### src/rtl/bus_cycle_responder_if.sv
// Bus-cycle handshake between the CPU-side decoder (master) and the cycle responder (slave).
interface bus_cycle_responder_if;
    logic       as;
    logic [1:0] port_width;
    logic       device_null;
    logic       int_ack;
    logic       use_device_ack;
    logic       device_ack;
    logic [1:0] dsack;
    logic       berr;
    logic       avec;
    logic       cycle_active;

    modport master (
        output as, port_width, device_null, int_ack, use_device_ack, device_ack,
        input  dsack, berr, avec, cycle_active
    );

    modport slave (
        input  as, port_width, device_null, int_ack, use_device_ack, device_ack,
        output dsack, berr, avec, cycle_active
    );
endinterface

### src/rtl/bus_cycle_responder.sv
// Terminates CPU bus cycles: sized DSACK after programmable wait states or device ready,
// bus error on null decode or timeout, autovector on interrupt acknowledge.
module bus_cycle_responder #(
    parameter int unsigned WAIT_STATES  = 2,
    parameter int unsigned BERR_TIMEOUT = 16
) (
    input  logic                 clock,
    input  logic                 reset_n,
    bus_cycle_responder_if.slave bus
);

    localparam int unsigned WAIT_W = (WAIT_STATES < 1) ? 1 : $clog2(WAIT_STATES + 1);
    localparam int unsigned TMO_W  = $clog2(BERR_TIMEOUT + 2);

    typedef enum logic [1:0] {
        ST_IDLE = 2'd0,
        ST_WAIT = 2'd1,
        ST_HOLD = 2'd2
    } state_t;

    state_t            state_q, state_n;
    logic [WAIT_W-1:0] wait_cnt_q, wait_cnt_n;
    logic [TMO_W-1:0]  tmo_cnt_q, tmo_cnt_n;
    logic [1:0]        cap_width_q, cap_width_n;
    logic              cap_dev_ack_q, cap_dev_ack_n;
    logic [1:0]        dsack_q, dsack_n;
    logic              berr_q, berr_n;
    logic              avec_q, avec_n;
    logic              active_q, active_n;

    logic              ack_ok;
    logic              timeout_hit;

    // Timeout counter holds clocks elapsed since the start edge, so berr lands on edge N+BERR_TIMEOUT.
    always_comb begin
        ack_ok      = (wait_cnt_q == WAIT_W'(0)) && (!cap_dev_ack_q || bus.device_ack);
        timeout_hit = (tmo_cnt_q >= TMO_W'(BERR_TIMEOUT));
    end

    // Next-state and next-output decode.
    always_comb begin
        state_n       = state_q;
        wait_cnt_n    = wait_cnt_q;
        tmo_cnt_n     = tmo_cnt_q;
        cap_width_n   = cap_width_q;
        cap_dev_ack_n = cap_dev_ack_q;
        dsack_n       = dsack_q;
        berr_n        = berr_q;
        avec_n        = avec_q;

        unique case (state_q)
            ST_IDLE: begin
                dsack_n = 2'b00;
                berr_n  = 1'b0;
                avec_n  = 1'b0;
                if (bus.as) begin
                    if (bus.int_ack) begin
                        avec_n  = 1'b1;
                        state_n = ST_HOLD;
                    end else if ((bus.port_width == 2'b00) || bus.device_null) begin
                        berr_n  = 1'b1;
                        state_n = ST_HOLD;
                    end else begin
                        wait_cnt_n    = WAIT_W'(WAIT_STATES);
                        tmo_cnt_n     = TMO_W'(1);
                        cap_width_n   = bus.port_width;
                        cap_dev_ack_n = bus.use_device_ack;
                        state_n       = ST_WAIT;
                    end
                end
            end

            ST_WAIT: begin
                if (!bus.as) begin
                    // Aborted cycle: nothing has been driven yet, just fall back.
                    dsack_n = 2'b00;
                    berr_n  = 1'b0;
                    avec_n  = 1'b0;
                    state_n = ST_IDLE;
                end else begin
                    if (wait_cnt_q != WAIT_W'(0)) begin
                        wait_cnt_n = wait_cnt_q - WAIT_W'(1);
                    end
                    if (!timeout_hit) begin
                        tmo_cnt_n = tmo_cnt_q + TMO_W'(1);
                    end
                    // Acknowledge has priority over a coincident timeout.
                    if (ack_ok) begin
                        dsack_n = cap_width_q;
                        state_n = ST_HOLD;
                    end else if (timeout_hit) begin
                        berr_n  = 1'b1;
                        state_n = ST_HOLD;
                    end
                end
            end

            ST_HOLD: begin
                if (!bus.as) begin
                    dsack_n = 2'b00;
                    berr_n  = 1'b0;
                    avec_n  = 1'b0;
                    state_n = ST_IDLE;
                end
            end

            default: begin
                dsack_n = 2'b00;
                berr_n  = 1'b0;
                avec_n  = 1'b0;
                state_n = ST_IDLE;
            end
        endcase

        active_n = (state_n != ST_IDLE);
    end

    // State, counters, captured attributes and registered outputs.
    always_ff @(posedge clock or negedge reset_n) begin
        if (!reset_n) begin
            state_q       <= ST_IDLE;
            wait_cnt_q    <= '0;
            tmo_cnt_q     <= '0;
            cap_width_q   <= 2'b00;
            cap_dev_ack_q <= 1'b0;
            dsack_q       <= 2'b00;
            berr_q        <= 1'b0;
            avec_q        <= 1'b0;
            active_q      <= 1'b0;
        end else begin
            state_q       <= state_n;
            wait_cnt_q    <= wait_cnt_n;
            tmo_cnt_q     <= tmo_cnt_n;
            cap_width_q   <= cap_width_n;
            cap_dev_ack_q <= cap_dev_ack_n;
            dsack_q       <= dsack_n;
            berr_q        <= berr_n;
            avec_q        <= avec_n;
            active_q      <= active_n;
        end
    end

    assign bus.dsack        = dsack_q;
    assign bus.berr         = berr_q;
    assign bus.avec         = avec_q;
    assign bus.cycle_active = active_q;

endmodule

### src/flat_wrapper.sv
// flat-port wrapper written by rule: the top's interface ports become plain ports
module bus_cycle_responder_flat 
#(
    parameter int unsigned WAIT_STATES  = 2,
    parameter int unsigned BERR_TIMEOUT = 16
)
  (clock, reset_n, bus_as, bus_port_width, bus_device_null, bus_int_ack, bus_use_device_ack, bus_device_ack, bus_dsack, bus_berr, bus_avec, bus_cycle_active);
  bus_cycle_responder_if bus_i ();
  input  logic clock;
  input  logic reset_n;
  input wire logic [$bits(bus_i.as)-1:0] bus_as;
  input wire logic [$bits(bus_i.port_width)-1:0] bus_port_width;
  input wire logic [$bits(bus_i.device_null)-1:0] bus_device_null;
  input wire logic [$bits(bus_i.int_ack)-1:0] bus_int_ack;
  input wire logic [$bits(bus_i.use_device_ack)-1:0] bus_use_device_ack;
  input wire logic [$bits(bus_i.device_ack)-1:0] bus_device_ack;
  output wire logic [$bits(bus_i.dsack)-1:0] bus_dsack;
  output wire logic [$bits(bus_i.berr)-1:0] bus_berr;
  output wire logic [$bits(bus_i.avec)-1:0] bus_avec;
  output wire logic [$bits(bus_i.cycle_active)-1:0] bus_cycle_active;
  assign bus_i.as = bus_as;
  assign bus_i.port_width = bus_port_width;
  assign bus_i.device_null = bus_device_null;
  assign bus_i.int_ack = bus_int_ack;
  assign bus_i.use_device_ack = bus_use_device_ack;
  assign bus_i.device_ack = bus_device_ack;
  assign bus_dsack = bus_i.dsack;
  assign bus_berr = bus_i.berr;
  assign bus_avec = bus_i.avec;
  assign bus_cycle_active = bus_i.cycle_active;
  bus_cycle_responder #(.WAIT_STATES(WAIT_STATES), .BERR_TIMEOUT(BERR_TIMEOUT)) u_core (.clock(clock), .reset_n(reset_n), .bus(bus_i));
endmodule
### config.mk
export PLATFORM = asap7
export DESIGN_NAME = bus_cycle_responder_flat
export DESIGN_NICKNAME = d
export VERILOG_FILES = /design/src/rtl/bus_cycle_responder_if.sv /design/src/rtl/bus_cycle_responder.sv /design/src/flat_wrapper.sv
export SDC_FILE = /design/constraint.sdc
export NUM_CORES = 1
export LEC_CHECK = 0
export BUFFER_PORTS_ARGS = -buffer_cell BUFx2_ASAP7_75t_R
export CAP_MARGIN = 20
export CORE_MARGIN = 1
export CORE_UTILIZATION = 32
export CORNER = BC
export DETAILED_ROUTE_END_ITERATION = 6
export SYNTH_ARGS = -nofsm -noshare
export SYNTH_HDL_FRONTEND = slang
export SYNTH_SLANG_ARGS = --single-unit
### constraint.sdc
# times in ps, capacitances in fF
create_clock -name clock -period 165 [get_ports clock]
set_input_delay 24.75 -clock clock [delete_from_list [all_inputs] [get_ports clock]]
set_output_delay 24.75 -clock clock [all_outputs]
set_load 1 [all_outputs]
== Yosys cells after proc, flatten, opt, wreduce, memory -nomap -nowiden ==
Index checks and enable logic that the tools add are counted.
Storage, ports and cells
  register bits after elaboration: 17
  input port bits: 9
  output and inout port bits: 5
Cells by class
  eq/ne operators: 13
  bitwise gates (word level): 2
  $add $sub $neg: 2
  mux-type cells: 35
  reductions and logical operators: 16
  order comparisons: 1
Operator list (count)
  $mux 2: 15
  $mux 5: 5
  $ne 2x2->1 const B: 7
  $reduce_and 6->1: 2
  $pmux 5 s2: 1
  $mux 1: 9
  $pmux 2 s2: 2
  $logic_not 2->1: 3
  $ne 3x2->1 const B: 2
  $pmux 2 s3: 1
  $reduce_bool 2->1: 3
  $add 5x1->5 const B: 1
  $ge 5x5->1 const B: 1
  $reduce_and 4->1: 1
  $ne 3x3->1 const B: 1
  $pmux 1 s3: 1
  $reduce_and 3->1: 1
  $eq 2x1->1 const B: 1
  $eq 2x2->1 const B: 1
  $logic_or 1x1->1: 2
  $ne 2x1->1 const B: 1
  $not 1->1: 2
  $pmux 1 s2: 1
  $reduce_and 2->1: 1
  4 further kinds: 4

== Logic depth before layout (Yosys ltp) ==
Gate-level depths: netlist of run 1.
  depth in word-level cells: 7
  mapped depth: 6
  gate-level depth less buffers: 4

== Least setup slack after synthesis of run 1 ==
OpenSTA, ideal clock, no wires.
  path type: register to register
  start: register u_core.state_q[0]
  end: register u_core.tmo_cnt_q[3]
  data required time: 159.3 ps
  setup time: 5.7 ps
  arrival: 151.2 ps
  setup slack: 8.1 ps
  clock period less this slack: 156.9 ps
  cell stages (with the launch flop): 7
  buffers on the path: 2
  path through: DFFASRHQNx1 -> BUFx6f -> NAND3x1 -> OR4x1 -> BUFx6f -> AO32x1 -> AO32x1
On the way
  longest elaborated chain between the ends: 3
Ends and longest elaborated chain
  start: declaration: RTL line bus_cycle_responder.sv:21  | state_t state_q, state_n;
  start signal: assignment: RTL line bus_cycle_responder.sv:131  | state_q <= state_n;
  $eq 2x1->1 / $logic_not 2->1 (equally long branches): RTL line bus_cycle_responder.sv:51  | unique case (state_q)
  $ne 2x2->1 (no line) / $reduce_bool 2->1 (equally long branches)
  $reduce_and 6->1 (no line)
  end signal: assignment: RTL line bus_cycle_responder.sv:133  | tmo_cnt_q <= tmo_cnt_n;
  end: declaration: RTL line bus_cycle_responder.sv:23  | logic [TMO_W-1:0] tmo_cnt_q, tmo_cnt_n;
Several ways; a longest one is shown, not always the timed one.
A chain may end at the register's enable or synchronous reset.

== Final worst setup path of run 1 ==
  start: register u_core.state_q[1]
  end: register u_core.cap_dev_ack_q
On the way
  longest elaborated chain between the ends: 2
Ends and longest elaborated chain
  $logic_not 2->1: RTL line bus_cycle_responder.sv:51
  $reduce_and 4->1 (no line)
  end signal: assignment: RTL line bus_cycle_responder.sv:135  | cap_dev_ack_q <= cap_dev_ack_n;
  end: declaration: RTL line bus_cycle_responder.sv:25  | logic cap_dev_ack_q, cap_dev_ack_n;
Every way passes these cells.

==> metrics.txt, run 1 <==
status completed; Die X 8.651 um; wire per inst 1.330 um; Hold Path Class in -> reg; post-route ant nets 0; DR WL M4 18 um; Top Ports 14; number of global-route vias before repair 971; Synth top area share 0.4552; M2 Wirelength 101 um; WP buf/inv 1; HPWL after DPL 196.2 um; initial cell density of the core 0.3316; post-synth cell types 23; yosys synthesis warning count 1; drt total wl 250 um; pre-CTS setup slack 4.056 ps; pwr dens 32,860 nW/um^2; worst-path cell chain NAND3x1, OR4x2, BUFx3, NAND2x1, OA21x2; Synth area leader DFFASRHQNx1; worst r2r src u_core.state_q[1]; IO Port Bufs 13; Cell Rows 24; Max-Slew Margin vs Limit 0.8299; vias per inst 5.410; CP startpoint kind flip-flop; total track usage 0.04460; share of layout cells above drive strength 1 0.3571; RSZ-0062 raised after global routing no; DR vias 1,017; cts bufs inserted 3; max-cap violation count 0; Clock Latency Late Sink 33 ps; WL M3 122 um; global-route wire length before repair 428 um; fmax 6260 MHz; Syn Std Cell Area 14.16 um^2; ant diodes 0; syn_area_per_cell 0.1374 um^2; slowest stage cell, crit path DFFASRHQNx1; synthesized instance count 103; core outline area 42.69 um^2; Req. time, crit path 188 ps; Critical Path Start u_core.state_q[1]; CTS Sinks 17; synth top area cells DFFASRHQNx1, INVx1, AO32x1; #FFs+latches synth 17; total gr overflow 0; clk buf depth 2; nets@finish 150; RD Place Congestion 0.4776; post-layout min period 159.7 ps; Power Total 0.5841 mW; Area Overhead vs Synth 25.54%; Vert. Die Dim 8.651 um; Crit Path Class reg -> reg; root buffer cell BUFx2; Final period util 0.9681; setup TNS 0 ps; min-delay src bus_use_device_ack; CTS tree done; htree depth 1; die area 74.84 um^2; family with the most delay on the worst path simple AND/OR/NAND/NOR gates; worst vdd ir 0.004612 V; Seq/Total Area, Yosys 0.4552; final worst slack 5.267 ps; Crit. End Element flip-flop; Tightest Pin Transition 54.42 ps; Iter 0 DRT Violations 20; Fill cells 211; arrival time at the worst endpoint 183 ps; post-route DRC violation count 0; critical path fanouts, max 6; Worst path max stage delay 55 ps; Worst Skew 2.536 ps; Worst-path clk slew 22 ps; largest net degree at the start of global routing 18; DR pass1 iterations 2; leakage 8.901 nW; Final setup viols 0; Final Hold Fails 0; Slew Limit Fails 0
[where the power goes]
| group | leakage [nW] | switching (mW) | total, mW | internal [mW] |
|---|---|---|---|---|
| Sequential | 1.90 | 0.0429 | 0.247 | 0.204 |
| Clock | 0.174 | 0.0489 | 0.0814 | 0.0324 |
| Combinational | 6.83 | 0.116 | 0.256 | 0.139 |
| Total | 8.90 | 0.208 | 0.584 | 0.376 |
[cell families after synthesis]
kind of cell / synth area share
compound gates: 0.2101
xor+xnor: 0.01133
buf+inv: 0.1020
flops: 0.4552
other cells: 0.003090
simple gates: 0.2183
[through the flow]
step                      area, um^2  hold WS, ps  utilization  cells
after detailed placement       17.16        32.32       0.4020    181
final                          17.77        3.321       0.4163    188
after CTS                      17.53        3.001       0.4105    186
after global placement         17.16        32.12       0.4020    181
after floorplan                14.86        7.846            -    119
after global routing           17.77        1.403       0.4163    188
[worst register-to-register path, stage by stage (launching register included)]
cell         delay, ps
DFFASRHQNx1         55
NAND3x1              9
OR4x2               40
BUFx3               21
NAND2x1              9
OA21x2              17
[cell usage after synthesis, drive strengths merged]
library cell and n:
AND4 2, AO22 1, INV 18, OR4 1, TIEHI 1, OAI21 3, AND2 4, NOR2 3
OR3 7, DFFASRHQN 17, BUF 6, AND3 5, NAND2 5, NAND3 1, XOR2 1, AOI22 1
OR2 6, AO32 6, OA31 1, OA211 4, OA21 6, AO21 4
[flip-flops by register name, indices dropped and copies added, names as in the netlist]
name / flops
u_core.state_q: 2
u_core.cap_width_q: 2
u_core.wait_cnt_q: 2
u_core.bus.avec: 1
u_core.cap_dev_ack_q: 1
u_core.tmo_cnt_q: 5
u_core.bus.dsack: 2
u_core.bus.berr: 1
u_core.bus.cycle_active: 1
[layout by cell type (no fill, tap or decap), types with 4 or more instances in the layout]
cell	n
AO21x1	4
INVx1	18
OA211x2	4
BUFx3	9
AO32x1	6
BUFx2	18
TIEHIx1	17
DFFASRHQNx1	17
OA21x2	6
AND3x1	5
NAND2x1	5
OR2x2	6
OR3x1	7
[layer usage]
| layer | GRT usage | vias up | share of wire |
|---|---|---|---|
| M1 | - | 404 | - |
| M2 | 0.09679 | 554 | 0.40 |
| M3 | 0.08557 | 50 | 0.49 |
| M4 | 0.01905 | 9 | 0.072 |
| M5 | 0.01653 | 0 | 0.028 |
| M6 | 0 | 0 | 0 |
| M7 | 0 | - | 0 |
[area by class of cell]
| class | count | area, um^2 | area share |
|---|---|---|---|
| timing repair buffer | 23 | 1.808 | 0.1017 |
| clock buffer | 4 | 0.2916 | 0.01641 |
| tap | 48 | 1.400 | 0.07875 |
| tie | 17 | 0.7436 | 0.04184 |
| multi-input combinational | 61 | 6.299 | 0.3544 |
| inverter | 18 | 0.7873 | 0.04430 |
| sequential | 17 | 6.444 | 0.3626 |
[worst paths after layout]
kind,end,slack [ps],cells past startpoint
min in group asynchronous,u_core.cap_dev_ack_q,7,2
worst max-delay path,u_core.cap_dev_ack_q,5,5
worst min register to register,u_core.tmo_cnt_q[2],45,1
max in group asynchronous,u_core.state_q[1],146,2
worst min-delay path,u_core.cap_dev_ack_q,3,2
worst max register to register,u_core.cap_dev_ack_q,5,5
[repair_timing]
action,CTS,global route
endpoints found under the hold margin,17,0
setup buffers,0,2
setup endpoints to repair,0,6
gates resized for setup,0,2
hold buffers,1,0
(Power assumes the default switching activity.)
==> inputs of run 2 (changes only) <==
- ABC_AREA: default -> 1
==> run 2 against run 1 <==
Clock power up 46%. Worst hold slack worse by 0.92 ps. Global-route usage decreased by 0.072 points. First-iteration DRC count rose by 40%. Clock-buffer cell count unchanged. Sequential power shrank 23%. Design area up 23%. Synthesized cell count grew 24%. Clock skew is 0.37 ps higher. Critical path depth increased by 2. Core utilization grew 0.96 points. Highest routed layer unchanged.
==> metrics.txt, run 2 <==
critical path fanouts, max 6; Flop pwr share 0.331; Max-Slew Margin vs Limit 0.8264; Top Ports 14; crit path capture u_core.tmo_cnt_q[0]; drt total wl 299 um; share of layout cells above drive strength 1 0.2832; global-route wire length before repair 484 um; #FFs+latches synth 17; synthesized instance count 128; pwr dens 26,250 nW/um^2; Async SR Flop Fraction 1.000; Req. time, crit path 187 ps; Area Overhead vs Synth 27.13%; initial cell density of the core 0.3350; Power Internal 0.3407 mW; pre-CTS setup slack 1.499 ps; Vert. Die Dim 9.319 um; HPWL after DPL 237.6 um; largest register by flop count u_core.tmo_cnt_q; Cell Rows 26; vias per inst 5.191; P_sw 0.2315 mW; reg2reg setup slack 5 ps; worst vdd ir 0.005425 V; Critical Path Start u_core.state_q[1]; Layout Utilization 0.4259; status completed; cts bufs inserted 3; Main synth FF type DFFASRHQNx1; dpl cells 211; switch share 0.4045; Worst-path clk slew 25 ps; CTS Sinks 17; most frequent cell after synthesis INVx1; Crit. End Element flip-flop; wire per inst 1.329 um; die area 86.84 um^2; synth top area cells DFFASRHQNx1, NAND2x1, NOR2x1; ant diodes 0; RD Place Congestion 0.4900; Clock Latency Late Sink 34 ps; Tightest Pin Transition 55.54 ps; yosys synthesis warning count 1; Seq/Total Area, Yosys 0.3759; post-route DRC violation count 0; Final period util 0.9672; clock group share of total power 0.208; syn_area_per_cell 0.1340 um^2; core outline area 51.18 um^2; R2R Path End u_core.tmo_cnt_q[0]; IO Port Bufs 13; arrival time at the worst endpoint 181 ps; post-synth cell types 26; Crit Path Class reg -> reg; Iter 0 DRT Violations 28; most frequent cells in the layout INVx1, BUFx2, DFFASRHQNx1, TIEHIx1, NAND2x1; most common cell after layout, fill and taps aside INVx1; post-route ant nets 0; nets@finish 183; total gr overflow 0; clk buf depth 2; Final Hold Fails 0; post-layout min period 159.6 ps; Die X 9.319 um; worst r2r src u_core.state_q[1]; total track usage 0.04388; Synth top area share 0.3759; CP startpoint kind flip-flop; Fill cells 282; worst r2r path cells 7; root buffer cell BUFx2; DR vias 1,168; fmax 6266 MHz; max-cap violation count 0; Power Total 0.5722 mW; Final setup viols 0; CTS tree done; DR pass1 iterations 3; max FFs per register 5; Comb pwr share 0.461; Worst Skew 2.909 ps; Syn Std Cell Area 17.15 um^2; htree depth 1; final worst slack 5.415 ps; Slew Limit Fails 0; Synth area leader DFFASRHQNx1; leakage 11.35 nW; final cell count without fillers 225; Hold Path Class in -> reg; largest net degree at the start of global routing 18; number of global-route vias before repair 1,064; synth cell count leaders INVx1, DFFASRHQNx1, NAND2x1
run 2: cell types whose count changed in the layout (fill, tap and decap cells not counted), sizes merged, moves of 7 or more:
| cell | delta |
|---|---|
| INV | +11 |
| NAND2 | +17 |
| NOR2 | +13 |
| OAI21 | +7 |
| OR3 | -7 |
run 2: stage by stage:
stage	hold WS (ps)	setup TNS, ps	cell area (um^2)
after floorplan	7.846	0	17.85
after global placement	32.39	0	20.46
after detailed placement	32.73	0	20.46
after CTS	2.033	0	20.98
after global routing	1.182	-0.2242	21.80
final	2.406	0	21.80
run 2: worst min path at each step:
stage / depth (start not counted) / end / slack, ps / start
after global routing: 2 / u_core.cap_dev_ack_q / 1 / bus_use_device_ack
after CTS: 2 / u_core.cap_dev_ack_q / 2 / bus_use_device_ack
after detailed placement: 1 / u_core.bus.berr / 33 / reset_n
after global placement: 1 / u_core.bus.berr / 32 / reset_n
after floorplan: 0 / u_core.bus.avec / 8 / reset_n
final: 2 / u_core.cap_dev_ack_q / 2 / bus_use_device_ack
run 2: metal layers:
metal | GRT usage | vias to the layer above | wire [um]
M6 | 0 | 0 | 0
M1 | - | 463 | -
M4 | 0.01735 | 9 | 19
M7 | 0 | - | 0
M2 | 0.09838 | 655 | 123
M3 | 0.08578 | 41 | 149
M5 | 0.01273 | 0 | 6
run 2: area by class of cell:
type / count / area [um^2] / share of cell area
multi-input cells: 78 / 8.908 / 0.4087
flip-flops and latches: 17 / 6.444 / 0.2957
repair buffers: 28 / 2.391 / 0.1097
well taps: 52 / 1.516 / 0.06957
inverters: 29 / 1.341 / 0.06154
tie cells: 17 / 0.7436 / 0.03411
clock buffers: 4 / 0.4520 / 0.02074
run 2: kinds of logic (layout without fill, tap and decap cells):
logic type | Yosys count | after routing | share of synthesized area
buffers and inverters | 32 | 61 | 0.1020
flip-flops | 17 | 17 | 0.3759
other | 1 | 17 | 0.002551
AND/OR/NAND/NOR | 50 | 50 | 0.3282
AO/OA/AOI/OAI | 26 | 26 | 0.1726
XOR/XNOR | 2 | 2 | 0.01871
run 2: worst max-delay path, stage by stage (launching register included):
cell and delay (ps):
DFFASRHQNx1 45, BUFx6f 19, INVx4 9, NOR2x2 15, NAND3x2 22, BUFx3 20
NAND3x1 9, OAI21x1 6
run 2: repair_timing:
| item | 4_1_cts | 5_1_grt |
|---|---|---|
| hold endpoints to repair | 17 | 0 |
| setup buffers | 0 | 9 |
| cloned | 0 | 0 |
| setup endpoints to repair | 2 | 7 |
| pin swaps | 3 | 4 |
| gates resized for setup | 0 | 1 |
| hold buffers | 1 | 0 |
run 2: power by group through the flow:
stage	Clock (mW)	Combinational (mW)	Sequential [mW]
after global placement	0	0.252	0.193
after floorplan	0	0.208	0.197
after detailed placement	0	0.254	0.194
after CTS	0.122	0.255	0.190
final	0.119	0.264	0.189
after global routing	0.126	0.275	0.192
==> inputs of run 3 (changes only) <==
- CORE_MARGIN: 1 -> 1.2
==> run 3 against run 2 <==
Sequential power is 2% higher. Maximum frequency is 1.4% lower. Worst hold slack better by 1.7 ps. Core utilization is 1.2 points lower. Register-to-register slack worse by 2 ps. Design area is 3.5% lower. Clock skew is 0.83 ps lower. Largest power group unchanged. Cell count is 2.7% lower. Setup slack worse by 2.2 ps. Via count is 5.3% lower. Die area is 8.8% higher.
==> metrics.txt, run 3 (same netlist as run 2, synthesis figures left out) <==
Final Hold Fails 0; IO Port Bufs 13; pre-CTS setup slack 2.908 ps; max FFs per register 5; CP startpoint kind flip-flop; wire per inst 1.301 um; worst vdd ir 0.004870 V; vias per inst 5.050; share of layout cells above drive strength 1 0.2575; status completed; critical path fanouts, max 5; Max-Slew Margin vs Limit 0.8229; cts bufs inserted 3; M2 Wirelength 119 um; Clock Latency Late Sink 33 ps; DR pass1 iterations 2; Power Internal 0.2987 mW; worst r2r src u_core.state_q[1]; Fill cells 261; nets@finish 177; die area 94.46 um^2; largest register by flop count u_core.tmo_cnt_q; root buffer cell BUFx2; max-cap violation count 0; Slew Limit Fails 0; arrival time at the worst endpoint 184 ps; htree depth 1; Final setup viols 0; global-route wire length before repair 477 um; core outline area 50.80 um^2; WL M3 144 um; post-layout min period 161.8 ps; P_sw 0.2242 mW; DR WL M4 18 um; Cell Rows 26; WP buf/inv 0; number of global-route vias before repair 1,043; Top Ports 14; post-route ant nets 0; min-delay src bus_use_device_ack; Area Overhead vs Synth 22.70%; post-route DRC violation count 0; Worst path max stage delay 60 ps; switch share 0.4287; Tightest Pin Transition 56.67 ps; initial cell density of the core 0.3375; Flop pwr share 0.370; Critical Path Start u_core.state_q[1]; most frequent cells in the layout INVx1, BUFx2, DFFASRHQNx1, TIEHIx1, NAND2x1; Hold Path Class in -> reg; Crit Path Class reg -> reg; RSZ-0062 raised after global routing yes; DR vias 1,106; Iter 0 DRT Violations 1; Final period util 0.9806; RD Place Congestion 0.5250; CTS Sinks 17; clk buf depth 2; Storage cell area 6.444 um^2; final worst slack 3.198 ps; Comb pwr share 0.476; Vert. Die Dim 9.719 um; footprint of the multi-input gates 8.996 um^2; slowest stage cell, crit path DFFASRHQNx1; fmax 6180 MHz; largest net degree at the start of global routing 18; clock group share of total power 0.154; Die X 9.719 um; Worst Skew 2.084 ps; Req. time, crit path 187 ps; worst-path cell chain NAND2x2, NOR2x2, NAND2x1, NAND3x1, NAND2x2; pwr dens 24,850 nW/um^2; most common cell after layout, fill and taps aside INVx1; Hold Slack 4.142 ps; ant diodes 0; Worst-path clk slew 21 ps; Crit. End Element flip-flop; HPWL after DPL 242.1 um; reg2reg setup slack 3 ps; CTS tree done; leakage 10.20 nW; most used cell, CP NAND2x2; total gr overflow 0; Power Total 0.5229 mW; family with the most delay on the worst path simple AND/OR/NAND/NOR gates; drt total wl 285 um; total track usage 0.03862
-- run 3: metal layers --
layer	part of all wire	global-route usage	vias to the layer above
M1	-	-	452
M7	0	0	-
M2	0.42	0.08567	602
M6	0	0	0
M4	0.063	0.01718	8
M3	0.51	0.07769	44
M5	0.014	0.005655	0
-- run 3: through the flow --
stage | instances | util | TNS, ps | instance area (um^2)
after floorplan | 144 | - | 0 | 17.85
after global placement | 212 | 0.4033 | 0 | 20.48
after detailed placement | 212 | 0.4033 | 0 | 20.48
after CTS | 217 | 0.4104 | 0 | 20.85
after global routing | 219 | 0.4142 | -1.787 | 21.04
final | 219 | 0.4142 | 0 | 21.04
-- run 3: what timing repair did --
action | CTS | global route
endpoints found under the setup margin | 0 | 10
setup buffers | 0 | 1
hold buffers | 1 | 0
gates resized for setup | 0 | 1
endpoints found under the hold margin | 17 | 0
-- run 3: cell type report --
cell class / count / area share
multi-input combinational: 79 / 0.4276
tap: 52 / 0.07207
tie: 17 / 0.03534
timing repair buffer: 21 / 0.08039
sequential: 17 / 0.3063
inverter: 29 / 0.06445
clock buffer: 4 / 0.01386
-- run 3: worst paths after layout --
kind | end | cells past startpoint
worst max-delay path | u_core.tmo_cnt_q[3] | 5
worst min-delay path | u_core.cap_dev_ack_q | 2
worst max register to register | u_core.tmo_cnt_q[3] | 5
worst min register to register | u_core.bus.dsack[0] | 1
max in group asynchronous | u_core.tmo_cnt_q[1] | 2
min in group asynchronous | u_core.bus.avec | 2
-- run 3: power by group through the flow --
stage / sequential [mW] / combinational (mW) / clock [mW]
after floorplan: 0.197 / 0.208 / 0
after global placement: 0.197 / 0.245 / 0
after detailed placement: 0.198 / 0.248 / 0
after CTS: 0.194 / 0.249 / 0.0828
after global routing: 0.196 / 0.263 / 0.0874
final: 0.193 / 0.249 / 0.0805
-- run 3: worst reg2reg max path, stage by stage (launching register included) --
cell	delay, ps
DFFASRHQNx1	60
NAND2x2	20
NOR2x2	18
NAND2x1	27
NAND3x1	16
NAND2x2	12
